This design was run with modified .lib files in place of the original ASAP7 PDK's. Gate delays, capacitances and power were changed (see the excerpt below), so these are not the results of the original ASAP7. The PDK's .lef, .gds and wire RC files are unchanged.

--- src/rtl/gpu_pkg.sv ---
// Shared GPU types and screen geometry used by the
// rasterizer, framebuffer and scanout stages.
package gpu_pkg;

    localparam int XW    = 10;
    localparam int YW    = 9;
    localparam int H_RES = 640;
    localparam int V_RES = 480;

    typedef enum logic {
        IDLE = 1'b0,
        DRAW = 1'b1
    } state_t;

    typedef logic [7:0] color_t;

endpackage

--- src/rtl/line_raster.sv ---
// Bresenham line rasterizer driving the framebuffer
// write port one pixel per cycle, clipped to the screen.
module line_raster
    import gpu_pkg::*;
(
    input  logic          clk,
    input  logic          rst,
    input  logic          start,
    input  logic [XW-1:0] x0,
    input  logic [YW-1:0] y0,
    input  logic [XW-1:0] x1,
    input  logic [YW-1:0] y1,
    input  color_t        color,
    input  logic          hold,
    output logic          busy,
    output logic          done,
    output logic          fb_we,
    output logic [XW-1:0] fb_px,
    output logic [YW-1:0] fb_py,
    output color_t        fb_color
);

    localparam logic [XW-1:0] H_LIM = XW'(H_RES);
    localparam logic [YW-1:0] V_LIM = YW'(V_RES);

    state_t                r_state;
    state_t                w_state_nxt;
    logic [XW-1:0]         r_px;
    logic [YW-1:0]         r_py;
    logic [XW-1:0]         r_x1;
    logic [YW-1:0]         r_y1;
    logic [XW-1:0]         r_dx;
    logic [YW-1:0]         r_dym;
    logic                  r_sx;
    logic                  r_sy;
    logic signed [XW+2:0]  r_err;
    color_t                r_color;

    logic                  w_step;
    logic                  w_at_end;
    logic signed [XW+3:0]  w_e2w;
    logic signed [XW+3:0]  w_e2;
    logic signed [XW+3:0]  w_dx_w;
    logic signed [XW+3:0]  w_dy_w;
    logic signed [XW+2:0]  w_dx_n;
    logic signed [XW+2:0]  w_dy_n;
    logic signed [XW+2:0]  w_err_nxt;
    logic [XW-1:0]         w_px_nxt;
    logic [YW-1:0]         w_py_nxt;
    logic [XW-1:0]         w_adx;
    logic [YW-1:0]         w_ady;

    always_ff @(posedge clk or posedge rst) begin
        if (rst) r_state <= IDLE;
        else     r_state <= w_state_nxt;
    end

    always_comb begin
        w_state_nxt = r_state;
        w_at_end    = (r_px == r_x1) && (r_py == r_y1);
        w_step      = (r_state == DRAW) && !hold;
        unique case (r_state)
            IDLE: if (start) w_state_nxt = DRAW;
            DRAW: if (w_step && w_at_end) w_state_nxt = IDLE;
            default: w_state_nxt = IDLE;
        endcase
        busy  = (r_state == DRAW);
        done  = w_step && w_at_end;
        fb_we = w_step && (r_px < H_LIM) && (r_py < V_LIM);
    end

    // e2 is compared in one extra bit so the doubling never overflows
    always_comb begin
        w_e2w     = {r_err[XW+2], r_err};
        w_e2      = w_e2w <<< 1;
        w_dx_w    = $signed({4'b0, r_dx});
        w_dy_w    = -$signed({5'b0, r_dym});
        w_dx_n    = $signed({3'b0, r_dx});
        w_dy_n    = -$signed({4'b0, r_dym});
        w_err_nxt = r_err;
        w_px_nxt  = r_px;
        w_py_nxt  = r_py;
        if (w_e2 >= w_dy_w) begin
            w_err_nxt = w_err_nxt + w_dy_n;
            w_px_nxt  = r_sx ? r_px + XW'(1) : r_px - XW'(1);
        end
        if (w_e2 <= w_dx_w) begin
            w_err_nxt = w_err_nxt + w_dx_n;
            w_py_nxt  = r_sy ? r_py + YW'(1) : r_py - YW'(1);
        end
        w_adx = (x1 > x0) ? x1 - x0 : x0 - x1;
        w_ady = (y1 > y0) ? y1 - y0 : y0 - y1;
    end

    always_ff @(posedge clk or posedge rst) begin
        if (rst) begin
            r_px    <= '0;
            r_py    <= '0;
            r_x1    <= '0;
            r_y1    <= '0;
            r_dx    <= '0;
            r_dym   <= '0;
            r_sx    <= 1'b0;
            r_sy    <= 1'b0;
            r_err   <= '0;
            r_color <= '0;
        end else if (r_state == IDLE) begin
            if (start) begin
                r_px    <= x0;
                r_py    <= y0;
                r_x1    <= x1;
                r_y1    <= y1;
                r_dx    <= w_adx;
                r_dym   <= w_ady;
                r_sx    <= (x0 < x1);
                r_sy    <= (y0 < y1);
                r_err   <= $signed({3'b0, w_adx}) - $signed({4'b0, w_ady});
                r_color <= color;
            end
        end else if (w_step && !w_at_end) begin
            r_px  <= w_px_nxt;
            r_py  <= w_py_nxt;
            r_err <= w_err_nxt;
        end
    end

    assign fb_px    = r_px;
    assign fb_py    = r_py;
    assign fb_color = r_color;

endmodule

--- config.mk ---
export PLATFORM = asap7
export DESIGN_NAME = line_raster
export DESIGN_NICKNAME = d
export VERILOG_FILES = /design/src/rtl/gpu_pkg.sv /design/src/rtl/line_raster.sv
export SDC_FILE = /design/constraint.sdc
export NUM_CORES = 1
export LEC_CHECK = 0
export ABC_CLOCK_PERIOD_IN_PS = 1080
export BUFFER_PORTS_ARGS = -buffer_cell BUFx2_ASAP7_75t_R
export CAP_MARGIN = 20
export CORE_ASPECT_RATIO = 0.6
export CORE_MARGIN = 1
export CORE_UTILIZATION = 60
export CORNER = TC
export DETAILED_ROUTE_END_ITERATION = 6
export PLACE_DENSITY = 0.86
export SETUP_SLACK_MARGIN = 20.0
export SKIP_CTS_REPAIR_TIMING = 1
export SYNTH_ARGS = -nofsm -noshare
export SYNTH_HDL_FRONTEND = slang
export SYNTH_SLANG_ARGS = --single-unit
export TC_NLDM_LIB_FILES = /design/modified/asap7sc7p5t_AO_RVT_TT_nldm_211120.lib /design/modified/asap7sc7p5t_INVBUF_RVT_TT_nldm_220122.lib /design/modified/asap7sc7p5t_OA_RVT_TT_nldm_211120.lib /design/modified/asap7sc7p5t_SIMPLE_RVT_TT_nldm_211120.lib /design/modified/asap7sc7p5t_SEQ_RVT_TT_nldm_220123.lib
--- constraint.sdc ---
# times in ps, capacitances in fF
create_clock -name clk -period 1080 [get_ports clk]
set_clock_uncertainty 10 [all_clocks]
set_input_delay 108 -clock clk [delete_from_list [all_inputs] [get_ports clk]]
set_output_delay 108 -clock clk [all_outputs]
set_load 1 [all_outputs]
--- asap7_excerpts/config.mk ---
# Some lines of asap7/config.mk
# The design's config.mk overrides what is set with ?=.
export DONT_USE_CELLS          = *x1p*_ASAP7* *xp*_ASAP7*
export DONT_USE_CELLS          += SDF* ICG*
export IO_PLACER_H             ?= M4
export IO_PLACER_V             ?= M5
export MIN_ROUTING_LAYER       ?= M2
export MIN_CLK_ROUTING_LAYER   ?= M4
export MAX_ROUTING_LAYER       ?= M7
--- asap7_excerpts/tech.lef ---
# Some lines of asap7/lef/asap7_tech_1x_201209.lef
LAYER M2
  TYPE ROUTING ;
  DIRECTION HORIZONTAL ;
  WIDTH 0.018 ;
  PITCH 0.045 0.036 ;
END M2
LAYER M3
  TYPE ROUTING ;
  DIRECTION VERTICAL ;
  PITCH 0.036 ;
  WIDTH 0.018 ;
END M3
LAYER M4
  TYPE ROUTING ;
  DIRECTION HORIZONTAL ;
  PITCH 0.048 ;
  WIDTH 0.024 ;
END M4
LAYER M5
  TYPE ROUTING ;
  DIRECTION VERTICAL ;
  PITCH 0.048 ;
  WIDTH 0.024 ;
END M5
LAYER M6
  TYPE ROUTING ;
  DIRECTION HORIZONTAL ;
  PITCH 0.064 ;
  WIDTH 0.032 ;
END M6
LAYER M7
  TYPE ROUTING ;
  DIRECTION VERTICAL ;
  PITCH 0.064 ;
  WIDTH 0.032 ;
  TYPE ROUTING ;
  DIRECTION VERTICAL ;
END M7
# Some lines of asap7/lef/asap7sc7p5t_28_R_1x_220121a.lef
SITE asap7sc7p5t
  CLASS CORE ;
  SIZE 0.054 BY 0.270 ;
END asap7sc7p5t
--- asap7_excerpts/setRC.tcl ---
# Some lines of asap7/setRC.tcl
# Resistance in kohm and capacitance in fF, per um of wire. Final timing uses extracted values instead.
set_layer_rc -layer M2 -resistance 4.62311E-02 -capacitance 1.84542E-01
set_layer_rc -layer M3 -resistance 3.63251E-02 -capacitance 1.53955E-01
set_layer_rc -layer M4 -resistance 2.03083E-02 -capacitance 1.89434E-01
set_layer_rc -layer M5 -resistance 1.93005E-02 -capacitance 1.71593E-01
set_layer_rc -layer M6 -resistance 1.18619E-02 -capacitance 1.76146E-01
set_layer_rc -layer M7 -resistance 1.25311E-02 -capacitance 1.47030E-01
set_wire_rc -signal -resistance 3.23151E-02 -capacitance 1.73323E-01
set_wire_rc -clock -resistance 5.13971E-02 -capacitance 1.44549E-01
--- asap7_excerpts/modified/cells.lib ---
/* modified .lib: these are not the original PDK's values */
/* Excerpt of the modified library that the flow read. It holds, for a selection of cell families,
   the type with the most instances after synthesis of run 1. Some cells of the worst setup path
   after synthesis of run 1 are included. Some of that path's arcs have their delay table, with only
   the index points near the path's slews and loads. Where several tables fit an arc's edges, the
   slowest sets its delay; tables that set no delay on this path are left out. The other tables are
   samples, cut to their first index points. All files have the units and conditions of the first.
   Other cells, attributes and tables are omitted. */
/* /design/modified/asap7sc7p5t_AO_RVT_TT_nldm_211120.lib (modified) */
library (asap7sc7p5t_AO_RVT_TT_nldm_211120) {
  delay_model : table_lookup;
  capacitive_load_unit (1,ff);
  leakage_power_unit : "1pW";
  time_unit : "1ps";
  voltage_unit : "1V";
  nom_voltage : 0.7;
  lu_table_template (delay_template_7x7_x1) {
    variable_1 : input_net_transition;
    variable_2 : total_output_net_capacitance;
  }
  cell (AO21x1_ASAP7_75t_R) {
    area : 0.08748;
    leakage_power () {
      value : 77.6531;
    }
    pin (Y) {
      direction : output;
      function : "(A1 * A2) + (B)";
    }
    pin (A1) {
      direction : input;
      capacitance : 0.561585;
    }
    pin (A2) {
      direction : input;
      capacitance : 0.57572;
    }
    pin (B) {
      direction : input;
      capacitance : 0.576444;
    }
  }
  cell (AO221x1_ASAP7_75t_R) {
    area : 0.1458;
    pin (Y) {
      direction : output;
      function : "(A1 * A2) + (B1 * B2) + (C)";
      timing () {
        related_pin : "A2";
        timing_sense : positive_unate;
        timing_type : combinational;
        when : "(A1 * B1 * !B2 * !C)";
        cell_fall (delay_template_7x7_x1) {
          index_1 ("10, 20, 40");
          index_2 ("0.72, 1.44");
          values ( \
            "29.8104, 33.2964", \
            "31.9712, 35.4618", \
            "35.739, 39.2417" \
          );
        }
      }
    }
    pin (A1) {
      direction : input;
      capacitance : 0.476629;
    }
    pin (A2) {
      direction : input;
      capacitance : 0.441982;
    }
    pin (B1) {
      direction : input;
      capacitance : 0.523014;
    }
    pin (B2) {
      direction : input;
      capacitance : 0.489804;
    }
    pin (C) {
      direction : input;
      capacitance : 0.486475;
    }
  }
}
/* /design/modified/asap7sc7p5t_INVBUF_RVT_TT_nldm_220122.lib (modified) */
library (asap7sc7p5t_INVBUF_RVT_TT_nldm_211120) {
  lu_table_template (delay_template_7x7_x1) {
    variable_1 : input_net_transition;
    variable_2 : total_output_net_capacitance;
  }
  cell (BUFx2_ASAP7_75t_R) {
    area : 0.0729;
    leakage_power () {
      value : 88.6769;
    }
    pin (Y) {
      direction : output;
      function : "A";
      timing () {
        related_pin : "A";
        timing_sense : positive_unate;
        timing_type : combinational;
        cell_rise (delay_template_7x7_x1) {
          index_1 ("5, 10, 20");
          index_2 ("1.44, 2.88");
          values ( \
            "24.3375, 29.1025", \
            "26.8922, 31.5571", \
            "31.5349, 36.2313" \
          );
        }
      }
    }
    pin (A) {
      direction : input;
      capacitance : 0.566336;
    }
  }
  cell (INVx1_ASAP7_75t_R) {
    area : 0.04374;
    leakage_power () {
      value : 54.7399;
    }
    pin (Y) {
      direction : output;
      function : "!A";
      timing () {
        related_pin : "A";
        timing_sense : negative_unate;
        timing_type : combinational;
        cell_fall (delay_template_7x7_x1) {
          index_1 ("5, 10, 20, 40, 80, 160");
          index_2 ("0.72, 1.44, 2.88, 5.76");
          values ( \
            "7.50648, 10.4953, 16.3476, 28.0296", \
            "9.64128, 12.6995, 18.546, 30.1865", \
            "12.6326, 16.7179, 23.0021, 34.6212", \
            "16.5862, 22.2782, 30.729, 43.8113", \
            "21.6969, 29.6474, 41.4957, 58.9281", \
            "28.1481, 39.0486, 55.4569, 79.6604" \
          );
        }
      }
    }
    pin (A) {
      direction : input;
      capacitance : 0.588932;
    }
  }
}
/* /design/modified/asap7sc7p5t_OA_RVT_TT_nldm_211120.lib (modified) */
library (asap7sc7p5t_OA_RVT_TT_nldm_211120) {
  lu_table_template (delay_template_7x7_x1) {
    variable_1 : input_net_transition;
    variable_2 : total_output_net_capacitance;
  }
  cell (OA21x2_ASAP7_75t_R) {
    area : 0.10206;
    leakage_power () {
      value : 199.161;
    }
    pin (Y) {
      direction : output;
      function : "(A1 * B) + (A2 * B)";
      timing () {
        related_pin : "A2";
        timing_sense : positive_unate;
        timing_type : combinational;
        cell_rise (delay_template_7x7_x1) {
          index_1 ("40, 80");
          index_2 ("1.44, 2.88");
          values ( \
            "38.9861, 43.7966", \
            "48.028, 52.8751" \
          );
        }
      }
    }
    pin (A1) {
      direction : input;
      capacitance : 0.599059;
    }
    pin (A2) {
      direction : input;
      capacitance : 0.631682;
    }
    pin (B) {
      direction : input;
      capacitance : 0.618466;
    }
  }
}
/* /design/modified/asap7sc7p5t_SIMPLE_RVT_TT_nldm_211120.lib (modified) */
library (asap7sc7p5t_SIMPLE_RVT_TT_nldm_211120) {
  lu_table_template (delay_template_7x7_x1) {
    variable_1 : input_net_transition;
    variable_2 : total_output_net_capacitance;
  }
  power_lut_template (power_template_7x7_x1) {
    variable_1 : input_transition_time;
    variable_2 : total_output_net_capacitance;
  }
  cell (AND2x2_ASAP7_75t_R) {
    area : 0.08748;
    leakage_power () {
      value : 98.8588;
    }
    pin (Y) {
      direction : output;
      function : "(A * B)";
      timing () {
        related_pin : "A";
        timing_sense : positive_unate;
        timing_type : combinational;
        cell_fall (delay_template_7x7_x1) {
          index_1 ("5, 10, 20");
          index_2 ("1.44, 2.88");
          values ( \
            "29.3881, 33.9921", \
            "31.9358, 36.6819", \
            "37.3668, 41.9413" \
          );
        }
      }
    }
    pin (A) {
      direction : input;
      capacitance : 0.468826;
    }
    pin (B) {
      direction : input;
      capacitance : 0.510532;
    }
  }
  cell (FAx1_ASAP7_75t_R) {
    area : 0.20412;
    pin (CON) {
      direction : output;
      function : "(!A * !B) + (!A * !CI) + (!B * !CI)";
      timing () {
        related_pin : "A";
        timing_sense : negative_unate;
        timing_type : combinational;
        when : "(!B * CI)";
        cell_fall (delay_template_7x7_x1) {
          index_1 ("20, 40, 80");
          index_2 ("0.72, 1.44");
          values ( \
            "24.1389, 29.5747", \
            "29.4101, 35.4747", \
            "37.1253, 44.4535" \
          );
        }
      }
    }
    pin (SN) {
      direction : output;
      function : "(A * B * !CI) + (A * !B * CI) + (!A * B * CI) + (!A * !B * !CI)";
    }
    pin (A) {
      direction : input;
      capacitance : 1.38849;
    }
    pin (B) {
      direction : input;
      capacitance : 1.5175;
    }
    pin (CI) {
      direction : input;
      capacitance : 1.13579;
    }
  }
  cell (MAJx2_ASAP7_75t_R) {
    area : 0.13122;
    leakage_power () {
      value : 135.682;
    }
    pin (Y) {
      direction : output;
      function : "(A * B) + (A * C) + (B * C)";
    }
    pin (A) {
      direction : input;
      capacitance : 0.45419;
    }
    pin (B) {
      direction : input;
      capacitance : 0.85706;
    }
    pin (C) {
      direction : input;
      capacitance : 0.728848;
    }
  }
  cell (NAND2x1_ASAP7_75t_R) {
    area : 0.08748;
    leakage_power () {
      value : 50.1795;
    }
    pin (Y) {
      direction : output;
      function : "(!A) + (!B)";
      timing () {
        related_pin : "B";
        timing_sense : negative_unate;
        timing_type : combinational;
        cell_rise (delay_template_7x7_x1) {
          index_1 ("5, 10, 20");
          index_2 ("2.88, 5.76");
          values ( \
            "19.4254, 32.284", \
            "21.3274, 34.2633", \
            "25.3697, 38.2484" \
          );
        }
      }
      internal_power () {
        related_pin : "B";
        rise_power (power_template_7x7_x1) {
          index_1 ("5, 10, 20");
          index_2 ("0.72, 1.44");
          values ( \
            "0.228796, 0.237897", \
            "0.219795, 0.226926", \
            "0.210891, 0.216316" \
          );
        }
      }
    }
    pin (A) {
      direction : input;
      capacitance : 0.851557;
    }
    pin (B) {
      direction : input;
      capacitance : 0.851685;
    }
  }
  cell (NOR2x1_ASAP7_75t_R) {
    area : 0.08748;
    leakage_power () {
      value : 77.139;
    }
    pin (Y) {
      direction : output;
      function : "(!A * !B)";
      timing () {
        related_pin : "A";
        timing_sense : negative_unate;
        timing_type : combinational;
        cell_rise (delay_template_7x7_x1) {
          index_1 ("5, 10");
          index_2 ("0.72, 1.44");
          values ( \
            "10.9205, 14.2217", \
            "12.6897, 16.017" \
          );
        }
      }
    }
    pin (A) {
      direction : input;
      capacitance : 0.791074;
    }
    pin (B) {
      direction : input;
      capacitance : 0.803572;
    }
  }
  cell (OR2x2_ASAP7_75t_R) {
    area : 0.08748;
    leakage_power () {
      value : 93.1153;
    }
    pin (Y) {
      direction : output;
      function : "(A) + (B)";
      timing () {
        related_pin : "A";
        timing_sense : positive_unate;
        timing_type : combinational;
        cell_rise (delay_template_7x7_x1) {
          index_1 ("5, 10");
          index_2 ("1.44, 2.88");
          values ( \
            "20.1853, 23.8659", \
            "22.11, 25.808" \
          );
        }
      }
    }
    pin (A) {
      direction : input;
      capacitance : 0.440844;
    }
    pin (B) {
      direction : input;
      capacitance : 0.453065;
    }
  }
  cell (TIEHIx1_ASAP7_75t_R) {
    area : 0.04374;
    leakage_power () {
      value : 0.68393;
    }
    pin (H) {
      direction : output;
      function : "1";
    }
  }
  cell (XNOR2x2_ASAP7_75t_R) {
    area : 0.16038;
    leakage_power () {
      value : 156.114;
    }
    pin (Y) {
      direction : output;
      function : "(A * B) + (!A * !B)";
      timing () {
        related_pin : "A";
        timing_sense : positive_unate;
        timing_type : combinational;
        when : "B";
        cell_rise (delay_template_7x7_x1) {
          index_1 ("5, 10, 20");
          index_2 ("1.44, 2.88, 5.76");
          values ( \
            "19.8862, 23.2423, 29.0058", \
            "20.9348, 24.2904, 30.055", \
            "22.9763, 26.3209, 32.064" \
          );
        }
      }
      internal_power () {
        related_pin : "B";
        when : "!A";
        rise_power (power_template_7x7_x1) {
          index_1 ("5, 10, 20");
          index_2 ("1.44, 2.88");
          values ( \
            "0.695361, 0.706491", \
            "0.689739, 0.700408", \
            "0.681461, 0.692129" \
          );
        }
      }
    }
    pin (A) {
      direction : input;
      capacitance : 0.778124;
    }
    pin (B) {
      direction : input;
      capacitance : 0.752278;
    }
  }
}
/* /design/modified/asap7sc7p5t_SEQ_RVT_TT_nldm_220123.lib (modified) */
library (asap7sc7p5t_SEQ_RVT_TT_nldm_220123) {
  lu_table_template (delay_template_7x7) {
    variable_1 : input_net_transition;
    variable_2 : total_output_net_capacitance;
  }
  power_lut_template (passive_power_template_7x1) {
    variable_1 : input_transition_time;
  }
  cell (DFFASRHQNx1_ASAP7_75t_R) {
    area : 0.37908;
    leakage_power () {
      value : 311.639;
    }
    pin (QN) {
      direction : output;
      function : "IQN";
      timing () {
        related_pin : "CLK";
        timing_sense : non_unate;
        timing_type : rising_edge;
        cell_rise (delay_template_7x7) {
          index_1 ("5, 10");
          index_2 ("0.72, 1.44, 2.88");
          values ( \
            "52.8246, 58.1668, 66.9516", \
            "54.601, 59.9415, 68.7323" \
          );
        }
      }
    }
    pin (CLK) {
      direction : input;
      capacitance : 0.388835;
      internal_power () {
        when : "(!D * !RESETN * !SETN * !QN)";
        rise_power (passive_power_template_7x1) {
          index_1 ("5, 10");
          values ( \
            "0.347118, 0.34334" \
          );
        }
      }
    }
    pin (D) {
      direction : input;
      capacitance : 0.47181;
    }
    pin (RESETN) {
      direction : input;
      capacitance : 0.621424;
    }
    pin (SETN) {
      direction : input;
      capacitance : 0.906738;
    }
    ff (IQN,IQNN) {
      clear : "!SETN";
      clocked_on : "CLK";
      next_state : "!D";
      preset : "!RESETN";
    }
  }
}
(results with the modified .lib)
# The excerpt's cells in the synthesized netlist of run 1
[synth_cell_usage]
columns = ["cell_type", "n", "total_area_um2"]
rows = [
  ["INVx1", 131, 5.730],
  ["NAND2x1", 103, 9.010],
  ["DFFASRHQNx1", 81, 30.705],
  ["XNOR2x2", 77, 12.349],
  ["AO21x1", 68, 5.949],
  ["OA21x2", 57, 5.817],
  ["AND2x2", 55, 4.811],
  ["MAJx2", 42, 5.511],
  ["BUFx2", 32, 2.333],
  ["FAx1", 23, 4.695],
  ["OR2x2", 23, 2.012],
  ["NOR2x1", 14, 1.225],
  ["AO221x1", 11, 1.604],
  ["TIEHIx1", 1, 0.044],
  ["types not in the excerpt (33)", 254, 32.251],
  ["all cells", 972, 124.047],
]

# Slew, load and delay along the worst setup path after synthesis of run 1
# OpenSTA, ideal clock, no wires.
[synth_path_start]
kind = "input-to-reg"
input_arrival_ps = 108.0
[synth_arcs]
columns = ["cell_type", "pins", "edge_in_out", "input_transition_ps", "output_load_fF", "cell_delay_ps"]
rows = [
  ["INVx1", "A to Y", "rise to fall", 0.0, 1.86, 10.0],
  ["NAND2x1", "B to Y", "fall to rise", 17.0, 3.68, 27.7],
  ["INVx1", "A to Y", "rise to fall", 43.6, 1.14, 20.4],
  ["FAx1", "CI to CON", "fall to rise", 22.4, 1.16, 35.4],
  ["INVx1", "A to Y", "rise to fall", 56.6, 1.36, 24.6],
  ["AO221x1", "C to Y", "fall to fall", 27.4, 1.04, 35.3],
  ["AO31x2", "A2 to Y", "fall to fall", 14.1, 2.09, 22.3],
  ["AO31x2", "A2 to Y", "fall to fall", 11.2, 3.04, 23.5],
  ["NAND2x1", "B to Y", "fall to rise", 14.3, 4.20, 29.0],
  ["OA21x2", "A2 to Y", "rise to rise", 55.4, 2.36, 45.5],
  ["FAx1", "A to CON", "rise to fall", 21.9, 1.14, 27.8],
  ["FAx1", "CI to CON", "fall to rise", 39.9, 0.59, 36.6],
  ["INVx1", "A to Y", "rise to fall", 50.2, 1.14, 21.5],
  ["FAx1", "CI to CON", "fall to rise", 23.8, 1.72, 41.9],
  ["FAx1", "CI to CON", "rise to fall", 65.8, 1.23, 43.5],
  ["MAJx2", "A to Y", "fall to fall", 52.2, 1.18, 50.2],
  ["AND2x2", "A to Y", "fall to fall", 16.2, 0.44, 32.1],
  ["AO221x1", "A2 to Y", "fall to fall", 10.1, 0.73, 29.9],
  ["MAJx2", "C to Y", "fall to fall", 11.9, 1.30, 37.3],
  ["OA21x2", "A2 to Y", "fall to fall", 15.2, 3.43, 40.1],
  ["AO21x1", "A1 to Y", "fall to fall", 23.0, 1.22, 26.5],
  ["AOI22x1", "A2 to Y", "fall to rise", 13.3, 0.47, 12.5],
]
[synth_capture]
arrival_ps = 781.8
t_required_ps = 1040.6
setup_slack_ps = 258.8

(results with the modified .lib)
==> results of run 1 <==
## worst paths after layout
kind	cells after the start	from	end	slack, ps
max	21	r_err[0]	r_err[8]	249
min	3	start	busy	26
max reg2reg	21	r_err[0]	r_err[8]	249
min reg2reg	1	fb_py[5]	fb_py[5]	58
max in group asynchronous	3	rst	r_x1[5]	865
min in group asynchronous	2	rst	r_dym[7]	29
## logic make-up (layout without fill, tap and decap cells)
| family | count (synthesis) | after routing | share of synthesized area (%) |
|---|---|---|---|
| DFF | 81 | 81 | 24.8 |
| adders and majority gates | 65 | 65 | 8.23 |
| other | 1 | 81 | 0.0353 |
| and+or+nand+nor | 302 | 302 | 22.6 |
| buffers and inverters | 167 | 230 | 6.95 |
| AOI/OAI and AO/OA | 264 | 264 | 25.5 |
| xor gates and xnor gates | 92 | 92 | 11.9 |
## registers in the layout, indices dropped and copies added, names as in the netlist
name and flops:
fb_py 9, fb_color 8, r_sy 1, r_sx 1, r_err 13, r_dx 10
fb_px 10, busy 1, r_x1 10, r_y1 9, r_dym 9
## power by group through the flow
stage,Combinational [W],Clock [W],Sequential (W)
after floorplan,0.000261,0,0.000126
after global placement,0.000284,0,0.000132
after detailed placement,0.000287,0,0.000132
after CTS,0.000288,0.0000510,0.000129
after global routing,0.000300,0.0000539,0.000130
final,0.000290,0.0000508,0.000130
## per-stage QoR
| step | hold WS [ps] | util [%] | std cells |
|---|---|---|---|
| after floorplan | 53.6 | - | 1052 |
| after CTS | 25.1 | 67.3 | 1195 |
| final | 26.2 | 67.3 | 1195 |
| after global routing | 22.2 | 67.3 | 1195 |
| after global placement | 58.8 | 66.6 | 1179 |
| after detailed placement | 58.7 | 66.6 | 1179 |
## layout by cell type, fill, tap and decap left out, types with 39 or more instances in the layout
master	count
AND2x2	55
OA21x2	57
DFFASRHQNx1	81
XNOR2x2	77
INVx1	129
MAJx2	42
TIEHIx1	81
AND3x1	39
NAND2x1	103
BUFx2	81
AO21x1	68
## routing by layer
metal	up-vias	global-route usage (%)
M7	-	0
M1	3479	-
M2	5355	35.1
M3	896	21.6
M5	0	2.03
M4	56	4.56
M6	0	0
## worst min-delay path, cell delays in order
cell     delay (ps)
BUFx2            24
INVx1            13
AOI21x1           9
## area by class of cell
class / instances / share of cell area [%]
clock inverter: 3 / 0.130
multi-input combinational: 723 / 62.9
timing repair buffer: 83 / 4.54
inverter: 131 / 4.29
sequential: 81 / 22.8
tie: 81 / 2.63
clock buffer: 13 / 0.964
tap: 80 / 1.73
## synth_stat cells, types with 4 or more instances
cell type / n
AND3x1: 39
OR3x1: 19
MAJx2: 42
NAND2x1: 103
OR2x2: 23
BUFx2: 32
AO31x2: 6
NOR2x1: 14
NAND3x1: 4
AOI22x1: 8
OA21x2: 57
OA211x2: 33
AOI211x1: 5
AO22x1: 7
AO21x1: 68
AND5x1: 7
AOI21x1: 31
DFFASRHQNx1: 81
NOR3x1: 5
AND2x2: 55
XOR2x2: 13
AO211x2: 5
OAI21x1: 10
AND4x1: 13
FAx1: 23
XNOR2x2: 77
AO221x1: 11
OR4x1: 12
OA31x2: 5
INVx1: 131
==> results.md, run 1 <==
- FMAX: 1200 MHz
- Register area: 30.7 um2
- Die ar.: 270 um2
- Worst slack, placed: 193 ps
- Distinct cells, synth: 47
- Synthesis Warnings: 1
- Chip width: 20.6 um
- Ant diodes: 0
- Total clock sinks: 81
- P_sw: 0.000158 W
- WL M3: approximately 1.2 mm
- CP required: ~1200 ps
- Critical path launch point type: flop
- Buffers & Inverters on Critical Path: 2
- Top cells by area, synth: DFFASRHQNx1, XNOR2x2, NAND2x1
- DP HPWL: 2.28 mm
- Maxcap violations: 0
- Crit path largest cell delay: 84 ps
- Slew @ Worst Pin: 254 ps
- Final Slew Violations: 0
- Die Ht: 13.1 um
- Setup CP Type: reg -> reg
- # nets final: between 1k and 1.5k
- M4 WL post-DR: 526 um
- Minimum clock period: a little over 800 ps
- Sw Share: approximately a third
- Max Root-Sink Buffers: 2
- Sequential area share after synthesis: 24.8%
- Final Setup Violations: 0
- Clk pin slew, worst setup/hold paths: 31 ps
- Total CTS buffers: 9
- Root Driver: BUFx4
- RSZ-0062 raised after global routing: no
- Remaining global-route overflow: 0
- Largest net degree at the start of global routing: between 40 and 50
- Setup TNS: 0 ps
- Max IR drop VDD: 0.00140 V
- Internal power: 0.000313 W
- GRT Util Overall: 12.8%
- Async set or reset register ratio after synthesis: 100%
- Placement row count: 40
- Worst Setup End Kind: flop
- Setup ws final: 249 ps
- Worst skew pair latency: roughly 100 ps
- Buffers added on ports: 79
- Drt drc: 0
- Flop pwr share: 27.5%
- Hold Crit Class: in -> reg
- Fillers: 1091
- Core Box Area: 200 um2
- Final hold vios: 0
- Drt pass-1 iters: 4
- CTS tree: built
- Rel. slew slack: about a fifth
- Starting Density: just over 60%
- Drt total wl: 2.86 mm
- Ys flop type: DFFASRHQNx1
- Boundary pin count: 80
- Final period util: between 70% and 80%
- Multi-input gate area in the final layout: 84.7 um2
- Routability cong.: 0.627
- DR top layer: M5
- Crit path DAT: 921 ps
- Finished Cell Area: ~130 um2
- Area growth, synth to finish: 8.52%
- CP max-delay cell: DFFASRHQNx1
- Vias in the first global route: about 8.4k
- Wirelength per Cell: 2.40 um
- Crit-path cells: INVx1, NOR2x1, FAx1, INVx1, MAJx2, MAJx2, FAx1, XNOR2x2, OR2x2, OR2x4, AO211x2, AO21x1, AND2x2, OA21x2, AO32x1, OR4x1, OA211x2, XNOR2x1, OR3x1, OA211x2, AO21x2
- Post-Syn Area: between 100 and 150 um2
- Status: complete, no violations
- Global-route wire length before repair: about 4.5 mm
- Via Count: between 9k and 10k
- Synth Register Bits: 81
- Clock share of power: ~11%
- Pwr Total: 0.000471 W
- Top delay family on crit path: compound AO/OA/AOI/OAI gates
- Synth top area share: 24.8%
- Syn Area/Cell: 0.128 um2
- PwrDens: 3500 nW/um2
- DR vias/cell: 8.19
- Worst-path fanout max: 5
- Post-DP Area: between 100 and 150 um2
- Share of layout cells above drive strength 1: between 30% and 40%
- Syn Inst Count: around 970
- Cell taking the most area after synthesis: DFFASRHQNx1
- 1st-iter DRT viols: about 240
- M2 Wirelength: approximately 1.1 mm
- Logic pwr share: 61.7%
- Static Leak: 88.5 nW
- DRT antenna net count: 0
- H-tree Lvls: 3
No activity file was read; power rests on OpenSTA's default activity.
==> inputs of run 2 (changes only) <==
ABC_AREA = 1   (was default)
ABC_CLOCK_PERIOD_IN_PS = 830   (was 1080)
clock period = 830 ps   (was 1080 ps; I/O delays follow)
(results with the modified .lib)
==> results.md, run 2 <==
- CP required: 901 ps (-269 ps)
- Clk pin slew, worst setup/hold paths: 36 ps (+5 ps)
- Drt pass-1 iters: 4 (unchanged)
- Chip width: 20.9 um (+1.6%)
- Hold Crit Class: in -> async
- Final Non-Filler Cells: 1353 (+13%)
- M4 WL post-DR: 490 um (-6.8%)
- Remaining global-route overflow: 0 (unchanged)
- Top reg by flops: r_err
- DP HPWL: 2.24 mm (-1.5%)
- Synth top area share: 23.9% (-0.86 points)
- Max reg flops: 13 (unchanged)
- RSZ-0062 raised after global routing: no
- Top cells by count, synth: INVx1, NOR2x1, NAND2x1
- Routability cong.: 0.623 (-0.78%)
- CTS tree: built
- Commonest non-fill, non-tap cell in the layout: INVx1
- Crit path largest cell delay: 97 ps (+13 ps)
- Share of layout cells above drive strength 1: 24.7% (-14 points)
- H-tree Lvls: 3 (unchanged)
- Die Ht: 13.3 um (+1.5%)
- Most frequent cells in the layout: INVx1, NOR2x1, NAND2x1
- Crit-path cells: NAND2x1, NOR2x1, NAND2x1, XOR2x1, XOR2x2, NOR2x1, NAND2x1, OAI21x1, BUFx3, NAND3x1, NAND2x1, NOR2x1, NOR2x1, INVx1, NOR2x2, NAND2x1, AO21x1, NAND2x1, XOR2x2, AOI21x1, INVx1, AOI21x1
- Final period util: 88.0% (+11 points)
- 1st-iter DRT viols: 216 (-8.1%)
- Crit path DAT: 801 ps (-120 ps)
- Fillers: 1106 (+1.4%)
- Syn Area/Cell: 0.118 um2 (-7.4%)
- Setup TNS: 0 ps (unchanged)
- Worst Setup End Kind: flop
- PwrDens: 7580 nW/um2 (+120%)
- Post-Syn Area: 129 um2 (+3.6%)
- Worst path most repeated cell: NAND2x1
- Rel. slew slack: 33.8% (+13 points)
- Total CTS buffers: 9 (unchanged)
- Core Box Area: 209 um2 (+4.3%)
- Worst Hold Slack: 4.81 ps (-21.4 ps)
- Via Count: 9915 (+1.3%)
- Worst skew pair latency: 101 ps (about the same)
- Wirelength per Cell: 2.08 um (-13%)
- Cell taking the most area after synthesis: DFFASRHQNx1
- Distinct cells, synth: 39 (-17%)
- Top cells by area, synth: DFFASRHQNx1, NOR2x1, AOI21x1
- Boundary pin count: 80 (unchanged)
- WL M3: 1.18 mm (-1.0%)
- Final Setup Violations: 0 (unchanged)
- CP max-delay cell: DFFASRHQNx1
- Maxcap violations: 0 (unchanged)
- DR top layer: M6
- Synthesis Warnings: 1 (unchanged)
- Ant diodes: 0 (unchanged)
- Setup CP Type: reg -> reg
- Drt drc: 0 (unchanged)
- Die ar.: 279 um2 (+3.2%)
- # nets final: 1339 (+13%)
- Root Driver: BUFx4
- GRT Util Overall: 12.3% (-0.48 points)
- Cell total after placement: 1310 (+11%)
- Max IR drop VDD: 0.00456 V (+230%)
- Global-route wire length before repair: 4.40 mm (-1.2%)
- Slew @ Worst Pin: 212 ps (-42.7 ps)
- FMAX: 1370 MHz (+14%)
- DRT antenna net count: 0 (unchanged)
- Max Root-Sink Buffers: 2 (unchanged)
- Drt total wl: 2.81 mm (-1.9%)
- Starting Density: 61.6% (-0.41 points)
- Minimum clock period: 730 ps (-101 ps)
- Total clock sinks: 81 (unchanged)
- Worst-path fanout max: 10 (+5)
- Synth Register Bits: 81 (unchanged)
- Buffers added on ports: 79 (unchanged)
- DR vias/cell: 7.33 (-11%)
- Final hold vios: 0 (unchanged)
- Static Leak: 82.3 nW (-7.0%)
- Async set or reset register ratio after synthesis: 100% (unchanged)
- Largest net degree at the start of global routing: 84 (+79%)
- Area growth, synth to finish: 10.8%
- Most frequent cell after synthesis: INVx1
- M2 Wirelength: 1.08 mm (-1.5%)
- Placement row count: 41 (+2.5%)
- Final Slew Violations: 0 (unchanged)
- Status: complete, no violations
- Critical path launch point type: flop
- Setup slack, reg-to-reg: 100 ps (-149 ps)
- Post-DP Area: 139 um2 (+4.3%)
- Ys flop type: DFFASRHQNx1
- Sequential area share after synthesis: 23.9% (-0.86 points)
- Syn Inst Count: 1088 (+12%)
- Vias in the first global route: 8657 (+2.5%)
- Finished Cell Area: 142 um2 (+5.8%)
-- run 2: through the flow --
| stage | setup slack, ps | power (W) | util, % |
|---|---|---|---|
| 2_1_floorplan | 69.4 | 0.000923 | - |
| 3_3_place_gp | 70.0 | 0.00100 | 66.6 |
| 3_5_place_dp | 51.9 | 0.00101 | 66.6 |
| 4_1_cts | 110 | 0.00107 | 67.3 |
| 5_1_grt | 72.9 | 0.00112 | 68.3 |
| 6_report | 99.9 | 0.00108 | 68.3 |
-- run 2: cells by family after synthesis --
logic type	after synthesis	synth area share [%]
xor+xnor	83	10.4
simple gates	374	27.8
flops	81	23.9
compound gates	295	24.9
fa+ha+maj	28	4.16
buf+inv	226	8.79
other cells	1	0.0340
-- run 2: per-layer routing --
layer  track usage (%)  vias up
M7                   0        -
M5                2.21        2
M2                33.8     5282
M6                   0        0
M3                20.8      893
M1                   -     3674
M4                4.32       64
-- run 2: path summary, 6_finish.rpt --
| kind | to | startpoint | cells past startpoint |
|---|---|---|---|
| min in group clk | r_x1[1] | x1[1] | 2 |
| worst min-delay path | r_y1[2] | rst | 2 |
| worst min register to register | r_err[0] | r_err[0] | 1 |
| worst max register to register | r_err[8] | r_dym[0] | 22 |
| worst max-delay path | r_err[8] | r_dym[0] | 22 |
| max in group asynchronous | fb_px[5] | rst | 3 |
-- run 2: critical path: cells and delay by family (launching register included) --
family | cells | cell delay (ps)
simple gates | 12 | 280
compound gates | 4 | 127
flops | 1 | 97
buf+inv | 3 | 107
xor+xnor | 3 | 81
-- run 2: where the power goes --
part / switching [W] / internal [W]
clock: 0.0000404 / 0.0000268
sequential: 0.0000381 / 0.000173
combinational: 0.000386 / 0.000414
-- run 2: area by class of cell --
cell class	instances	area [um2]	area share [%]
Multi-Input combinational cell	780	86.5	60.7
Sequential cell	81	30.7	21.6
Timing Repair Buffer	123	9.27	6.51
Inverter	190	8.50	5.97
Tie cell	81	3.54	2.49
Tap cell	82	2.39	1.68
Clock buffer	10	1.04	0.727
Clock inverter	6	0.467	0.328
==> inputs of run 3 (changes only) <==
CORE_UTILIZATION = 45   (was 60)
CTS_CLUSTER_SIZE = 24   (was default)
PLACE_DENSITY = 0.69   (was 0.86)
(results with the modified .lib)
==> results.md, run 3 (synthesized netlist as in run 2, its figures left out) <==
- Status: complete, no violations
- Sw Share: 41.9% (-1.2 points)
- P_sw: 0.000456 W (-1.9%)
- Die Ht: 15.1 um (+13%)
- Worst-path fanout max: 8 (-2)
- Setup TNS: 0 ps (unchanged)
- Final period util: 87.7% (-0.31 points)
- Worst Hold Endpoint: fb_color[0]
- Boundary pin count: 80 (unchanged)
- Drt drc: 0 (unchanged)
- Drt pass-1 iters: 3 (-1)
- Top reg by flops: r_err
- Wirelength per Cell: 2.13 um (+2.5%)
- Final hold vios: 0 (unchanged)
- Global-route wire length before repair: 4.44 mm (+0.93%)
- Crit path largest cell delay: 97 ps (about the same)
- Share of layout cells above drive strength 1: 23.1% (-1.6 points)
- Chip width: 23.8 um (+14%)
- Core Box Area: 282 um2 (+35%)
- Internal power: 0.000632 W (+2.9%)
- Total CTS buffers: 9 (unchanged)
- FMAX: 1370 MHz (+0.36%)
- Max reg flops: 13 (unchanged)
- GRT Util Overall: 9.88% (-2.5 points)
- H-tree Lvls: 3 (unchanged)
- Minimum clock period: 728 ps (-2.61 ps)
- PwrDens: 7690 nW/um2 (+1.5%)
- Setup CP Type: reg -> reg
- Maxcap violations: 0 (unchanged)
- Root Driver: BUFx8
- CP required: 885 ps (-16 ps)
- CP max-delay cell: DFFASRHQNx1
- Crit-path cells: NAND2x1, NOR3x2, XOR2x2, NOR2x1, INVx1, AOI21x1, AOI21x1, OAI21x1, BUFx3, NAND3x1, NAND2x1, NOR2x1, NOR2x1, INVx1, NOR2x2, NAND2x1, AO21x1, NAND2x1, XOR2x2, AOI21x1, INVx1, AOI21x1
- Hold_sp: color[0]
- Static Leak: 81.7 nW (-0.63%)
- Largest net degree at the start of global routing: 84 (unchanged)
- Rel. slew slack: 32.5% (-1.3 points)
- Logic pwr share: 72.6% (-1.6 points)
- Setup slack, reg-to-reg: 102 ps (+3 ps)
- Clock share of power: 8.0% (+1.8 points)
- Area growth, synth to finish: 10.1%
- CTS tree: built
- Total clock sinks: 81 (unchanged)
- Worst reg2reg startpoint: r_dym[3]
- DRT antenna net count: 0 (unchanged)
- Ant diodes: 0 (unchanged)
- Hold Crit Class: in -> reg
- Flop pwr share: 19.4% (-0.2 points)
- Most frequent cells in the layout: INVx1, NOR2x1, NAND2x1
- DR vias/cell: 7.20 (-1.7%)
- Starting Density: 45.6% (-16 points)
- Buffers & Inverters on Critical Path: 4 (+1)
- Max Root-Sink Buffers: 2 (unchanged)
- Placement row count: 48 (+17%)
- RR Endpoint: r_err[8]
- # nets final: 1312 (-2.0%)
- Commonest non-fill, non-tap cell in the layout: INVx1
- Vias in the first global route: 8487 (-2.0%)
- Worst skew pair latency: 85 ps (-17 ps)
- Worst reg-to-reg path cell count: 22 (unchanged)
- Top delay family on crit path: simple AND/OR/NAND/NOR gates
- Buffers added on ports: 79 (unchanged)
- 1st-iter DRT viols: 181 (-16%)
- Via Count: 9651 (-2.7%)
- Die ar.: 359 um2 (+29%)
- Worst Setup End Kind: flop
- Slew @ Worst Pin: 216 ps (+4.20 ps)
- WHS Path Cells: 2
- RSZ-0062 raised after global routing: no
- Critical path launch point type: flop
- Pwr Total: 0.00109 W (+0.81%)
- Crit path DAT: 782 ps (-19 ps)
- CP Launch Point: r_dym[3]
- Clk pin slew, worst setup/hold paths: 23 ps (-13 ps)
- Max IR drop VDD: 0.00449 V (-1.7%)
- Final Slew Violations: 0 (unchanged)
- Routability cong.: 0.598 (-3.9%)
- Drt total wl: 2.85 mm (+1.5%)
- Remaining global-route overflow: 0 (unchanged)
- Final Setup Violations: 0 (unchanged)
- DP HPWL: 2.30 mm (+2.3%)
run 3: cell types whose count changed in the layout (fill, tap and decap cells not counted), sizes merged:
cell  delta
BUF     -26
INV      -1
run 3: power by group through the flow:
stage,sequential (W),clock (W),combinational (W)
final,0.000211,0.0000871,0.000790
after global routing,0.000213,0.0000926,0.000826
after CTS,0.000211,0.0000884,0.000790
after detailed placement,0.000215,0,0.000788
after global placement,0.000215,0,0.000782
after floorplan,0.000200,0,0.000723
run 3: worst max-delay path by stage:
stage                      endpoint  depth (start not counted)
after CTS                  r_err[8]                         22
after floorplan           r_err[12]                         24
after detailed placement  r_err[12]                         25
final                      r_err[8]                         22
after global routing       r_err[8]                         22
after global placement    r_err[12]                         25
run 3: area by class of cell:
| type | count | area, um2 |
|---|---|---|
| Clock buffer | 11 | 1.76 |
| Inverter | 190 | 8.50 |
| Clock inverter | 5 | 0.335 |
| Multi-Input combinational cell | 780 | 86.5 |
| Tie cell | 81 | 3.54 |
| Tap cell | 96 | 2.80 |
| Fill cell | 1522 | 141 |
| Sequential cell | 81 | 30.7 |
| Timing Repair Buffer | 96 | 7.36 |
run 3: metrics by stage:
| step | setup slack, ps | hold WS (ps) | instances | instance area [um2] | utilization, % |
|---|---|---|---|---|---|
| finish | 102 | 11.5 | 1340 | 141 | 50.2 |
| global route | 65.5 | 4.14 | 1340 | 141 | 50.2 |
| CTS | 104 | 6.67 | 1340 | 141 | 50.2 |
| detailed placement | 46.2 | 54.6 | 1324 | 139 | 49.4 |
| global placement | 54.8 | 53.8 | 1324 | 139 | 49.4 |
| floorplan | 69.4 | 51.2 | 1168 | 132 | - |
run 3: routing by layer:
metal / global-route usage (%) / up-vias / wire length (um)
M1: - / 3624 / -
M2: 27.5 / 5366 / 1270
M3: 16.1 / 596 / 1170
M4: 3.19 / 65 / 351
M5: 1.91 / 0 / 60
M6: 0 / 0 / 0
M7: 0 / - / 0
